<file path="src/rtl/uart_rx.sv">
`default_nettype none
// ============================================================================
// Module   : uart_rx
// Purpose  : UART receiver. Samples an asynchronous serial line at mid-bit
//            using a clocks-per-bit counter. Frames carry DATA_BITS data bits
//            (LSB first), an optional parity bit and one stop bit. The received
//            byte is held in a valid/ready register. Framing errors, parity
//            errors and overrun are reported on separate flags.
// Ports    : clk        - system clock
//            reset_n    - asynchronous active-low reset
//            rx         - asynchronous serial input, idles high
//            rx_ready   - consumer accepts rx_data this cycle
//            rx_data    - received byte, stable while rx_valid
//            rx_valid   - holding register full
//            frame_err  - one-cycle pulse, stop bit sampled low
//            parity_err - one-cycle pulse, parity mismatch
//            overrun    - sticky, good frame arrived while register full
//            busy       - receiver is not idle
// Revision : 1.0 - initial release
// ============================================================================
module uart_rx #(
  parameter int BAUD_RATE  = 9600,
  parameter int CLOCK_FREQ = 192000,
  parameter int DATA_BITS  = 8,
  parameter int PARITY     = 0      // 0 none, 1 odd, 2 even
) (
  input  logic                 clk,
  input  logic                 reset_n,
  input  logic                 rx,
  input  logic                 rx_ready,
  output logic [DATA_BITS-1:0] rx_data,
  output logic                 rx_valid,
  output logic                 frame_err,
  output logic                 parity_err,
  output logic                 overrun,
  output logic                 busy
);

  localparam int CLKS_PER_BIT = CLOCK_FREQ / BAUD_RATE;
  localparam int HALF_BIT     = CLKS_PER_BIT / 2;
  localparam int CNT_W        = (CLKS_PER_BIT > 1) ? $clog2(CLKS_PER_BIT) : 1;
  localparam int IDX_W        = (DATA_BITS > 1) ? $clog2(DATA_BITS) : 1;

  localparam logic [CNT_W-1:0] CNT_LAST = CNT_W'(CLKS_PER_BIT - 1);
  localparam logic [CNT_W-1:0] CNT_HALF = CNT_W'(HALF_BIT - 1);
  localparam logic [IDX_W-1:0] IDX_LAST = IDX_W'(DATA_BITS - 1);

  // --------------------------------------------------------------------------
  // Configuration checks. Below four clocks per bit the half-bit and full-bit
  // sample points collapse together and mid-bit sampling is meaningless.
  // --------------------------------------------------------------------------
  generate
    if (CLKS_PER_BIT < 4) begin : g_bad_clks_per_bit
      $error("uart_rx: CLOCK_FREQ/BAUD_RATE must be at least 4");
    end
    if (DATA_BITS < 5 || DATA_BITS > 8) begin : g_bad_data_bits
      $error("uart_rx: DATA_BITS must be in 5..8");
    end
    if (PARITY < 0 || PARITY > 2) begin : g_bad_parity
      $error("uart_rx: PARITY must be 0, 1 or 2");
    end
  endgenerate

  typedef enum logic [2:0] {
    ST_IDLE      = 3'd0,
    ST_START     = 3'd1,
    ST_DATA      = 3'd2,
    ST_PAR       = 3'd3,
    ST_STOP      = 3'd4,
    ST_WAIT_HIGH = 3'd5
  } state_t;

  state_t               state;
  logic [CNT_W-1:0]     cnt;
  logic [IDX_W-1:0]     bit_idx;
  logic [DATA_BITS-1:0] shreg;
  logic                 par_bad;

  // --------------------------------------------------------------------------
  // Two-flop synchronizer. Both stages reset to the idle level so that a
  // release of reset never looks like a start edge on a quiet line.
  // --------------------------------------------------------------------------
  logic sync1;
  logic rx_s;

  always_ff @(posedge clk or negedge reset_n) begin
    if (!reset_n) begin
      sync1 <= 1'b1;
      rx_s  <= 1'b1;
    end else begin
      sync1 <= rx;
      rx_s  <= sync1;
    end
  end

  // Parity bit the transmitter should have sent for the assembled data.
  logic par_exp;
  assign par_exp = (PARITY == 1) ? ~^shreg : ^shreg;

  // --------------------------------------------------------------------------
  // Receive state machine. The clock counter restarts on every state entry
  // and every sample, so each sample point is one full bit after the last.
  // The start sample sits at half a bit, so every following sample lands
  // in the middle of its bit cell.
  // --------------------------------------------------------------------------
  always_ff @(posedge clk or negedge reset_n) begin
    if (!reset_n) begin
      state      <= ST_IDLE;
      cnt        <= '0;
      bit_idx    <= '0;
      shreg      <= '0;
      par_bad    <= 1'b0;
      rx_data    <= '0;
      rx_valid   <= 1'b0;
      frame_err  <= 1'b0;
      parity_err <= 1'b0;
      overrun    <= 1'b0;
      busy       <= 1'b0;
    end else begin
      // Error flags are single-cycle pulses.
      frame_err  <= 1'b0;
      parity_err <= 1'b0;

      // Consumer handshake. A frame completing in this same cycle overrides
      // the clear below, so back-to-back bytes never drop rx_valid.
      if (rx_valid && rx_ready) begin
        rx_valid <= 1'b0;
      end

      case (state)
        ST_IDLE: begin
          cnt     <= '0;
          bit_idx <= '0;
          if (!rx_s) begin
            state   <= ST_START;
            busy    <= 1'b1;
            par_bad <= 1'b0;
          end
        end

        ST_START: begin
          if (cnt == CNT_HALF) begin
            cnt <= '0;
            if (rx_s) begin
              // Line went back high before mid start bit: a glitch.
              state <= ST_IDLE;
              busy  <= 1'b0;
            end else begin
              state   <= ST_DATA;
              bit_idx <= '0;
            end
          end else begin
            cnt <= cnt + 1'b1;
          end
        end

        ST_DATA: begin
          if (cnt == CNT_LAST) begin
            cnt            <= '0;
            shreg[bit_idx] <= rx_s;
            if (bit_idx == IDX_LAST) begin
              state <= (PARITY != 0) ? ST_PAR : ST_STOP;
            end else begin
              bit_idx <= bit_idx + 1'b1;
            end
          end else begin
            cnt <= cnt + 1'b1;
          end
        end

        ST_PAR: begin
          if (cnt == CNT_LAST) begin
            cnt     <= '0;
            par_bad <= (rx_s != par_exp);
            state   <= ST_STOP;
          end else begin
            cnt <= cnt + 1'b1;
          end
        end

        ST_STOP: begin
          if (cnt == CNT_LAST) begin
            cnt <= '0;
            if (!rx_s) begin
              // Framing error takes precedence over any parity mismatch.
              // Wait for the line to return high so a held-low break
              // produces one error rather than a stream of bogus frames.
              frame_err <= 1'b1;
              state     <= ST_WAIT_HIGH;
            end else begin
              // Back to IDLE at mid stop bit, so a start edge arriving at
              // the nominal end of the stop bit is still caught.
              state <= ST_IDLE;
              busy  <= 1'b0;
              if (par_bad) begin
                parity_err <= 1'b1;
              end else if (!rx_valid || rx_ready) begin
                rx_data  <= shreg;
                rx_valid <= 1'b1;
              end else begin
                overrun <= 1'b1;
              end
            end
          end else begin
            cnt <= cnt + 1'b1;
          end
        end

        ST_WAIT_HIGH: begin
          cnt <= '0;
          if (rx_s) begin
            state <= ST_IDLE;
            busy  <= 1'b0;
          end
        end

        default: begin
          state <= ST_IDLE;
          cnt   <= '0;
          busy  <= 1'b0;
        end
      endcase
    end
  end

endmodule
`default_nettype wire

</file>
<file path="config.mk">
export PLATFORM = ihp-sg13g2
export DESIGN_NAME = uart_rx
export DESIGN_NICKNAME = d
export VERILOG_FILES = /design/src/rtl/uart_rx.sv
export SDC_FILE = /design/constraint.sdc
export NUM_CORES = 1
export LEC_CHECK = 0
export BUFFER_PORTS_ARGS = -buffer_cell sg13g2_buf_2
export CORE_UTILIZATION = 30
export CTS_CLUSTER_SIZE = 8
export DETAILED_ROUTE_END_ITERATION = 10
export SYNTH_ARGS = -nofsm -noshare
export SYNTH_HDL_FRONTEND = slang
export SYNTH_SLANG_ARGS = --single-unit
</file>
<file path="constraint.sdc">
create_clock -name clk -period 1.2 [get_ports clk]
set_input_delay 0.12 -clock clk [delete_from_list [all_inputs] [get_ports clk]]
set_output_delay 0.12 -clock clk [all_outputs]
set_load 0.02 [all_outputs]
</file>
After elaboration in Yosys (flattened, before gate mapping)
Cells that the tools add are included.
- add/sub/neg operators: 2
- magnitude comparators: 2
- equality and inequality tests: 18
- multiplexer cells: 42
- bitwise operators: 3
- reduce and logical (&&, ||, !) cells: 17
- operators with widths (cell ; count):
    3-bit 2-to-1 mux ; 12
    1-bit 2-to-1 mux ; 20
    2-bit != test (second input constant) ; 9
    3-bit case mux with 6 select lines ; 1
    5-bit AND reduction ; 3
    5-bit 2-to-1 mux ; 2
    5-bit case mux with 2 select lines ; 1
    3-bit == test (second input constant) ; 3
    3-bit case mux with 3 select lines ; 1
    8-bit bitwise mux ; 1
    8-bit parity ; 1
    7-bit AND reduction ; 1
    3-bit by 2-bit == test with 1-bit output (second input constant) ; 2
    5-bit by 1-bit adder with 5-bit output (second input constant) ; 1
    5-bit by 4-bit == test with 1-bit output (second input constant) ; 1
    5-bit == test (second input constant) ; 1
    1-bit case mux with 5 select lines ; 1
    3-bit by 4-bit less-than comparator with 1-bit output (second input constant) ; 1
    4-bit AND reduction ; 1
    3-bit by 1-bit adder with 3-bit output (second input constant) ; 1
    1-bit demux with 3-bit select ; 1
    3-bit by 1-bit == test with 1-bit output (second input constant) ; 1
    3-bit by 1-bit >= comparator with 1-bit output (second input constant) ; 1
    3-bit zero test ; 1
    13 further kinds ; 16
- register bits: 35
- input port bits: 4
- logic and storage cells: 97

Logic depth before layout (Yosys ltp)
Gate-level depths: netlist of run 1.
- depth after elaboration: 7
- mapped depth: 6
- depth with buffers taken out: 5

Worst setup path before layout of run 1
Ideal clock, no wire load.
- kind: register to register
- from: register cnt[0]
- to: register rx_data[0]
- arrival time: 1.012 ns
- required time: 1.081 ns
- slack: 0.069 ns
- cell stages (with the launch flop): 7
- clock period less this slack: 1.131 ns
- cells stage by stage: dfrbpq_1 > nand2_2 > or4_1 > buf_4 > nor4_2 > nand2_2 > mux2_1
- longest elaborated chain between the ends: 2
- ends and longest elaborated chain (element ; RTL line ; source):
    from (decl) ; 74 ; logic [CNT_W-1:0] cnt;
    from (signal assigned) ; 153 ; cnt <= cnt + 1'b1;
    from (signal assigned) ; 167 ; cnt <= cnt + 1'b1;
    from (signal assigned) ; 177 ; cnt <= cnt + 1'b1;
    5-bit == test ; 182 ; if (cnt == CNT_LAST) begin
    5-bit AND reduction (no line) ; - ;
    to (signal assigned) ; 198 ; rx_data <= shreg;
    to (decl) ; 31 ; output logic [DATA_BITS-1:0] rx_data,
Every way passes these cells.
A chain may end at the register's enable or synchronous reset.

Worst setup path after layout of run 1
- from: register cnt[4]
- to: register shreg[1]
- longest elaborated chain between the ends: 2
- ends and longest elaborated chain (element ; RTL line ; source):
    5-bit == test ; 158 ; if (cnt == CNT_LAST) begin
    2-bit AND reduction (no line) ; - ;
    to (signal, indexed assignment) ; 160 ; shreg[bit_idx] <= rx_s;
    to (decl) ; 76 ; logic [DATA_BITS-1:0] shreg;
Every way passes these cells.

==> impl_results.md, run 1 <==
* Status: finished, final reports clean
* Setup slack, reg-to-reg at 70 ps
* Fraction of synthesized area in multiplexers at 9.30%
* Drt pass-1 iters at 4
* Hold slack at 117 ps
* Avg WL per Cell at 21.8 µm
* Drc violations at 0
* Worst min-delay path endpoint: overrun
* Filler cells at 634
* Worst-path fanout max at 4
* Crit Path Category: flop to flop
* Dominant cell type by area after synthesis: dfrbpq_1
* Fin util at 35.8%
* Complex-gate fraction of the synthesized area at 8.66%
* Max IR drop VDD at 6300 µV
* CTS tree: done
* Placed cells at 196
* CTS root buf: buf_4
* HP Start: rx_ready
* Share of post-route cells with drive strength above 1 at 19.2%
* Fin crit period at 1130 ps
* Final hold viol count at 0
* Relative slew slack at 91.9%
* Ports at 17
* Worst endpoint required time at 1310 ps
* Routed wire length at 4.65 mm
* CP Capture Type: flop
* Row count at 26
* Synth top area cells: dfrbpq_1 55%, mux2_1 9.3%, xnor2_1 4.2%, nor2_1 3.3%, a21oi_1 3.2%
* Register area at 1720 µm²
* Sink Count at 35
* Gpl congestion at 0.462
* Worst Slack Setup Final at 66.3 ps
* Slew @ Worst Pin at 204 ps
* DIE HEIGHT at 137 µm
* RSZ-0062 raised after global routing: true
* Most common cell after layout, fill and taps aside: dfrbpq_1
* IO Port Bufs at 16
* Lkg Pwr at 416 nW
* Area of the multi-input gates at 1260 µm²
* Power Density at 771 nW/µm²
* Post-synth top area share at 54.9%
* H-tree levels at 3
* GR Overflow Total at 0
* TritonCTS Buffers at 9
* Slew Viols, Final at 0
* Crit path DAT at 1240 ps
* Max cap viols at 0
* Pin count of the biggest net entering global routing at 9
* Largest family of logic cells by synthesized area: simple AND/OR/NAND/NOR gates
* Via count at 1256
* Post-Syn Nets at 168
* Setup crit start kind: flop
* XOR/XNOR Fraction of Synth Area at 5.58%
* Initial core utilization at 31.4%
* Synth Area per Inst at 19.0 µm²
* Crit Reg-Reg Startpoint: cnt[4]
* DR vias/cell at 5.90
* Fin crit share at 94.5%
* N_diodes at 0
* Area Growth Syn to Fin at 14.1%
* Synth Warn # at 1
* Post-Place Setup Slack at 27.0 ps
* GRT Overall Usage at 3.55%
* Commonest cells after routing, fill and taps aside: 31 x dfrbpq_1, 21 x buf_1, 18 x buf_2, 16 x inv_1, 16 x mux2_1
* ANT nets after route at 0
* Layout Nets at 214
* Hold depth at 3
* Setup Skew at 5.62 ps
* Max-fanout violation count at 0
* Global-route wire length before repair at 7.52 mm
* Setup violators final at 0
* Peak Freq at 882 MHz
* Maximum clock insertion buffer count at 2
* Placed inst area at 3340 µm²
* Die extent in x at 137 µm
* Critical Path Start: cnt[4]
* Cell Area, Synth at 3120 µm²
* Initial antenna violation count at 0
* Number of synthesized register bits at 35
* Worst hold path class: input port to flop
* Synthesized instance count at 164
* Yosys cell types at 30
* CTS clock-pin slew for the worst setup and hold paths at 40 ps
* Dominant synthesized flop cell: dfrbpq_1
* Core area at 9950 µm²
* Sequential share of the synthesized area at 54.9%
* Post-DP HPWL at 3.61 mm
* Starting DRT DRC Count at 66
* Vias in the first global route at 1286
* Die ar. at 18800 µm²
* Worst skew pair latency at 220 ps
* Reg2Reg Depth at 6
* Tap cells at 0
* Worst r2r dst: shreg[1]
* Post-synthesis simple-gate area fraction at 16.7%
* Cell area after layout at 3560 µm²
* Fin cells at 213
==> per-layer routing <==
metal   track usage, %  share of wire [%]  up-vias  wire length (µm)
Metal4               0               0.75        0                35
Metal3            5.60                 46       10              2140
Metal2            9.01                 53      559              2470
Metal1               -                  -      687                 -
Metal5               0                  0        -                 0
==> logic make-up after synthesis <==
group                     Yosys count
AOI/OAI and AO/OA                  27
and+or+nand+nor                    56
DFF                                35
xor gates and xnor gates           12
buffers and inverters              18
muxes                              16
==> per-stage QoR <==
| stage | power, W | TNS, ps |
|---|---|---|
| 4_1_cts | 0.00274 | 0 |
| 2_1_floorplan | 0.00212 | 0 |
| 6_report | 0.00275 | 0 |
| 3_5_place_dp | 0.00219 | 0 |
| 3_3_place_gp | 0.00219 | 0 |
| 5_1_grt | 0.00288 | -3.06 |
==> report_power, final <==
group / total [W] / switching (W) / internal, W
clock: 0.000558 / 0.000271 / 0.000287
combinational: 0.000409 / 0.000243 / 0.000166
sequential: 0.00178 / 0.0000628 / 0.00172
==> flip-flops by register name, summed over array words and instances (netlist names), 3 cells and up <==
name / cells
bit_idx: 3
shreg: 8
state: 3
cnt: 5
rx_data: 8
==> critical path, stage by stage, from the launching register on <==
cell and delay [ps]:
dfrbpq_2 190, inv_2 40, or4_1 280, nor3_2 180, buf_1 120, nand2_1 70, mux2_1 140
==> cell type report <==
type                       instances  area share, %
clock inverter                     5          0.764
multi-input combinational        111           35.4
inverter                          12           1.88
sequential                        35           48.3
clock buffer                       9           3.67
timing repair buffer              41           9.98
==> synthesized netlist by cell type (all sizes together), types with 5 or more instances <==
library cell / instances
nand2: 10
inv: 12
buf: 6
xnor2: 9
dfrbpq: 35
a22oi: 5
nor2: 14
nor3: 8
o21ai: 7
nand3: 11
a21oi: 11
mux2: 16
==> repair_timing <==
item,4_1_cts,5_1_grt
hold buffers,0,1
setup buffers,0,2
endpoints found under the setup margin,0,19
gates resized for setup,0,6
endpoints found under the hold margin,0,1
==> worst max path at each step <==
stage,end
after CTS,shreg[1]
after global routing,shreg[1]
after detailed placement,shreg[1]
final,shreg[1]
after global placement,shreg[1]
after floorplan,rx_data[0]
Power figures use the tool's default switching activity.
==> inputs of run 2 (changes only) <==
- MAX_ROUTING_LAYER: default -> Metal4
- PLACE_DENSITY_LB_ADDON: default -> 0.3
==> run 2 against run 1 <==
Cell count up 0.94%. Wire length increased by 3.8%. Register-to-register slack lost 40 ps. Critical path depth increased by 1. Count of clock-buffer cells in the layout unchanged.
==> impl_results.md, run 2 (synthesis results as in run 1) <==
* Status: finished, final reports clean
* DIE HEIGHT at 137 µm (unchanged)
* Initial core utilization at 31.4% (unchanged)
* Pin count of the biggest net entering global routing at 9 (unchanged)
* Slowest cell delay on critical path at 220 ps (-60 ps)
* Slew @ Worst Pin at 237 ps (+33.3 ps)
* RSZ-0062 raised after global routing: true
* Max cap viols at 0 (unchanged)
* DR vias/cell at 6.07 (+2.9%)
* Fin crit period at 1170 ps (+40.0 ps)
* Drt pass-1 iters at 4 (unchanged)
* Worst-path fanout max at 6 (+2)
* Crit Path Category: flop to flop
* Area Growth Syn to Fin at 15.3%
* Filler cells at 624 (-1.6%)
* Max-fanout violation count at 0 (unchanged)
* H-tree levels at 3 (unchanged)
* Sink Count at 35 (unchanged)
* Relative slew slack at 90.5% (-1.3 points)
* Core area at 9950 µm² (unchanged)
* Ports at 17 (unchanged)
* Share of post-route cells with drive strength above 1 at 20.0% (+0.75 points)
* Via count at 1304 (+3.8%)
* Metal4 wire len at 33 µm (-5.7%)
* ANT nets after route at 0 (unchanged)
* Worst Slack Setup Final at 26.3 ps (-40.0 ps)
* Metal3 routed WL at 2.35 mm (+9.7%)
* Setup slack, reg-to-reg at 30 ps (-40 ps)
* N_diodes at 0 (unchanged)
* Die ar. at 18800 µm² (unchanged)
* Max IR drop VDD at 4670 µV (-26%)
* Setup crit start kind: flop
* Fin util at 36.2% (+0.38 points)
* Worst r2r dst: shreg[1]
* Slowest-stage cell, CP: or4_1
* Biggest regs: rx_data (8), shreg (8), cnt (5)
* Power Density at 774 nW/µm² (+0.37%)
* IO Port Bufs at 16 (unchanged)
* Row count at 26 (unchanged)
* Worst hold path class: input port to async pin
* Part of the power in registers at 63.4% (-1.4 points)
* TritonCTS Buffers at 9 (unchanged)
* Gpl congestion at 0.563 (+22%)
* Critical Path Start: cnt[0]
* CTS tree: done
* Initial antenna violation count at 0 (unchanged)
* Fin cells at 215 (+0.94%)
* Reg2Reg Depth at 7 (+1)
* Peak Freq at 852 MHz (-3.4%)
* GRT Overall Usage at 5.30% (+1.8 points)
* Vias in the first global route at 1385 (+7.7%)
* Routed wire length at 4.82 mm (+3.8%)
* Maximum clock insertion buffer count at 2 (unchanged)
* Layout Nets at 216 (+0.93%)
* Placed cells at 196 (unchanged)
* GR Overflow Total at 0 (unchanged)
* Post-DP HPWL at 3.56 mm (-1.6%)
* Commonest cells after routing, fill and taps aside: 33 x dfrbpq_1, 21 x buf_1, 19 x buf_2, 16 x inv_1, 16 x mux2_1
* Slew Viols, Final at 0 (unchanged)
* Switching part of the total at 21.7% (+0.72 points)
* CTS clock-pin slew for the worst setup and hold paths at 40 ps (about the same)
* CTS root buf: buf_4
* Starting DRT DRC Count at 108 (+64%)
* Most common cell after layout, fill and taps aside: dfrbpq_1
* Tap cells at 0 (unchanged)
* DRT Metal2 WL at 2.44 mm (-1.2%)
* Total power draw at 0.00279 W (+1.4%)
* Lkg Pwr at 415 nW (-0.14%)
* Setup violators final at 0 (unchanged)
* CP Capture Type: flop
* Combinational power share at 16.2% (+1.3 points)
* Die extent in x at 137 µm (unchanged)
* Clock power frac at 20.4% (about the same)
* Placed inst area at 3350 µm² (+0.22%)
* Worst endpoint required time at 1310 ps (about the same)
* Drc violations at 0 (unchanged)
* Internal power at 0.00218 W (+0.52%)
* Fin crit share at 97.8% (+3.3 points)
* Post-Place Setup Slack at 41.5 ps (+14.5 ps)
* P_sw at 0.000604 W (+4.9%)
* Setup Skew at 3.72 ps (-1.90 ps)
* Avg WL per Cell at 22.4 µm (+2.8%)
* Worst path cell trace: nand2_2 > or4_1 > buf_4 > nor3_2 > buf_2 > nand2_1 > mux2_1
* Crit Reg-Reg Startpoint: cnt[0]
* Global-route wire length before repair at 7.93 mm (+5.4%)
* Crit path DAT at 1280 ps (+40 ps)
* Worst skew pair latency at 230 ps (about the same)
* Cell area after layout at 3600 µm² (+1.1%)
* Setup crit end: shreg[1]
* Final hold viol count at 0 (unchanged)
-- run 2: cell count changes in the layout (fill, tap and decap cells not counted), sizes merged --
cell | before | now
buf | 49 | 51
-- run 2: per-layer routing --
metal / up-vias / global-route usage, % / share of wire [%]
Metal1: 700 / - / -
Metal2: 595 / 9.50 / 51
Metal3: 9 / 6.14 / 49
Metal4: 0 / 0 / 0.68
Metal5: - / - / 0
-- run 2: power by group through the flow --
stage	registers, W	clock network [W]	logic [W]
floorplan	0.00179	0	0.000332
global placement	0.00178	0	0.000431
detailed placement	0.00178	0	0.000431
CTS	0.00176	0.000592	0.000436
global route	0.00178	0.000646	0.000504
finish	0.00177	0.000569	0.000451
-- run 2: worst max-delay path, delay by kind of cell, from the launching register on --
| kind | cells | cell delay (ps) |
|---|---|---|
| DFF | 1 | 200 |
| and+or+nand+nor | 4 | 510 |
| muxes | 1 | 130 |
| buffers and inverters | 2 | 230 |
-- run 2: through the flow --
stage | hold WS (ps) | setup TNS (ps)
2_1_floorplan | 171 | 0
3_3_place_gp | 184 | 0
3_5_place_dp | 184 | 0
4_1_cts | 102 | 0
5_1_grt | 96.6 | -285
6_report | 111 | 0
-- run 2: repair_timing --
action | 4_1_cts | 5_1_grt
hold buffers | 1 | 0
gates resized for setup | 0 | 8
endpoints found under the hold margin | 1 | 0
setup endpoints to repair | 0 | 22
setup buffers | 0 | 4
-- run 2: final cells by class --
type	count	area (µm²)	area share, %
Multi-Input combinational cell	111	1280	35.5
Clock buffer	9	131	3.63
Timing Repair Buffer	43	379	10.5
Sequential cell	35	1720	47.7
Inverter	12	67.1	1.86
Clock inverter	5	27.2	0.756
-- run 2: worst min-delay path by stage --
| stage | cells after the start | end | slack, ps | from |
|---|---|---|---|---|
| 6_report | 1 | rx_data[6] | 110 | reset_n |
| 5_1_grt | 1 | rx_data[6] | 100 | reset_n |
| 4_1_cts | 1 | rx_data[6] | 100 | reset_n |
| 3_5_place_dp | 0 | rx_s | 180 | sync1 |
| 3_3_place_gp | 0 | rx_s | 180 | sync1 |
| 2_1_floorplan | 1 | sync1 | 170 | rx |
==> inputs of run 3 (changes only) <==
- RECOVER_POWER: default -> 50
==> run 3 against run 2 <==
Total power is essentially flat. Clock skew is essentially flat. Largest cell class unchanged. Sequential power is essentially flat. Combinational power is essentially flat.
==> impl_results.md, run 3 (synthesis results as in run 1) <==
* Setup violators final at 0 (unchanged)
* Die ar. at 18800 µm² (unchanged)
* Sink Count at 35 (unchanged)
* Tap cells at 0 (unchanged)
* GRT Overall Usage at 5.30% (unchanged)
* Peak Freq at 852 MHz (about the same)
* Core area at 9950 µm² (unchanged)
* Routed wire length at 4.82 mm (about the same)
* DIE HEIGHT at 137 µm (unchanged)
* Fin crit period at 1170 ps (-0.000900 ps)
* Status: finished, final reports clean
* Setup slack, reg-to-reg at 30 ps (about the same)
* P_sw at 0.000604 W (-0.12%)
* Power Density at 774 nW/µm² (about the same)
* Die extent in x at 137 µm (unchanged)
* Pin count of the biggest net entering global routing at 9 (unchanged)
* Worst skew pair latency at 230 ps (about the same)
* Biggest regs: rx_data (8), shreg (8), cnt (5)
* CTS tree: done
* Most common cell after layout, fill and taps aside: dfrbpq_1
* Global-route wire length before repair at 7.93 mm (unchanged)
* Slew @ Worst Pin at 237 ps (+0.0980 ps)
* Switching part of the total at 21.7% (about the same)
* Relative slew slack at 90.5% (about the same)
* Metal4 wire len at 33 µm (unchanged)
* Register area at 1720 µm² (unchanged)
* Layout Nets at 216 (unchanged)
* Vias in the first global route at 1385 (unchanged)
* Placed cells at 196 (unchanged)
* Fin util at 36.1% (about the same)
* Slowest-stage cell, CP: or4_1
* Reg2Reg Depth at 7 (unchanged)
* Fin cells at 215 (unchanged)
* Slowest cell delay on critical path at 220 ps (about the same)
* Lkg Pwr at 415 nW (about the same)
* GR Overflow Total at 0 (unchanged)
* Final hold viol count at 0 (unchanged)
* Internal power at 0.00218 W (about the same)
* Clock power frac at 20.4% (about the same)
* WP buf/inv at 2 (unchanged)
* Hold depth at 3
* Setup Skew at 3.72 ps (+0.00404 ps)
* Worst path cell trace: nand2_2 > or4_1 > buf_4 > nor3_2 > buf_2 > nand2_1 > mux2_1
* Via count at 1305 (+0.077%)
* Drc violations at 0 (unchanged)
* Crit Path Category: flop to flop
* CTS root buf: buf_4
* Worst-path fanout max at 6 (unchanged)
* Post-DP HPWL at 3.56 mm (unchanged)
* Max IR drop VDD at 4670 µV (about the same)
* N_diodes at 0 (unchanged)
* Combinational power share at 16.2% (about the same)
* Max cap viols at 0 (unchanged)
* HP Start: rx_ready
* Crit-path leading delay family: simple AND/OR/NAND/NOR gates
* Max-fanout violation count at 0 (unchanged)
* Initial core utilization at 31.4% (unchanged)
* Starting DRT DRC Count at 127 (+18%)
* DR vias/cell at 6.07 (about the same)
* CP Capture Type: flop
* Initial antenna violation count at 0 (unchanged)
* Worst hold path class: input port to flop
* TritonCTS Buffers at 9 (unchanged)
* Area of the multi-input gates at 1280 µm² (unchanged)
* Row count at 26 (unchanged)
* DRT Metal2 WL at 2.44 mm (about the same)
* Maximum clock insertion buffer count at 2 (unchanged)
* H-tree levels at 3 (unchanged)
* Worst r2r dst: shreg[1]
* Gpl congestion at 0.563 (unchanged)
* Part of the power in registers at 63.4% (about the same)
* Worst min-delay path endpoint: overrun
* Share of post-route cells with drive strength above 1 at 19.5% (-0.47 points)
* Area Growth Syn to Fin at 15.3% (about the same)
* Crit Reg-Reg Startpoint: cnt[0]
* Worst Slack Setup Final at 26.3 ps (+0.000900 ps)
* Commonest cells after routing, fill and taps aside: 33 x dfrbpq_1, 22 x buf_1, 18 x buf_2, 16 x inv_1, 16 x mux2_1
* Crit path DAT at 1280 ps (about the same)
* CTS clock-pin slew for the worst setup and hold paths at 40 ps (about the same)
* Ports at 17 (unchanged)
* Worst endpoint required time at 1310 ps (about the same)
* Fin crit share at 97.8% (about the same)
* RSZ-0062 raised after global routing: true
* Metal3 routed WL at 2.35 mm (unchanged)
* Drt pass-1 iters at 4 (unchanged)
* ANT nets after route at 0 (unchanged)
* IO Port Bufs at 16 (unchanged)
* Setup TNS at 0 ps (unchanged)
* Filler cells at 625 (+0.16%)
* Setup crit start kind: flop
* Avg WL per Cell at 22.4 µm (about the same)
* Post-Place Setup Slack at 41.5 ps (unchanged)
* Slew Viols, Final at 0 (unchanged)
## run 3: cell count changes in the layout (fill, tap and decap cells not counted)
cell	change
buf_1	+1
buf_2	-1
## run 3: per-layer routing
metal   GRT usage [%]  up-vias  share of wire, %
Metal3           6.14        9                49
Metal1              -      700                 -
Metal5              -        -                 0
Metal2           9.50      596                51
Metal4              0        0              0.68
## run 3: power groups by stage
stage               clock network (W)  logic, W  registers [W]
CTS                          0.000592  0.000436        0.00176
global placement                    0  0.000431        0.00178
global route                 0.000646  0.000504        0.00178
finish                       0.000568  0.000451        0.00177
floorplan                           0  0.000332        0.00179
detailed placement                  0  0.000431        0.00178
## run 3: final cells by class
class	instances	area share, %
Clock buffer	9	3.63
Sequential cell	35	47.8
Inverter	12	1.87
Multi-Input combinational cell	111	35.5
Clock inverter	5	0.756
Timing Repair Buffer	43	10.5
## run 3: repair_timing
| action | CTS | global route |
|---|---|---|
| hold buffers | 1 | 0 |
| setup buffers | 0 | 4 |
| endpoints found under the hold margin | 1 | 0 |
| setup endpoints to repair | 0 | 22 |
| gates resized for setup | 0 | 8 |
## run 3: worst max path at each step
stage,from,endpoint,slack (ps),cells after the start
floorplan,cnt[0],rx_data[0],70,6
global placement,cnt[4],shreg[4],50,5
CTS,cnt[1],shreg[6],20,5
finish,cnt[0],shreg[1],30,7
detailed placement,cnt[0],shreg[6],40,5
global route,cnt[0],shreg[3],-50,6
## run 3: stage by stage
step | power [W] | instance area [µm²] | hold WS [ps]
6_report | 0.00279 | 3600 | 117
5_1_grt | 0.00293 | 3600 | 99.6
4_1_cts | 0.00279 | 3530 | 102
3_5_place_dp | 0.00221 | 3350 | 184
3_3_place_gp | 0.00221 | 3350 | 184
2_1_floorplan | 0.00212 | 3120 | 171
## run 3: worst reg2reg max path, stage delays in order (launching register included)
cell      delay, ps
dfrbpq_2        200
nand2_2          70
or4_1           220
buf_4           100
nor3_2          160
buf_2           130
nand2_1          60
mux2_1          130
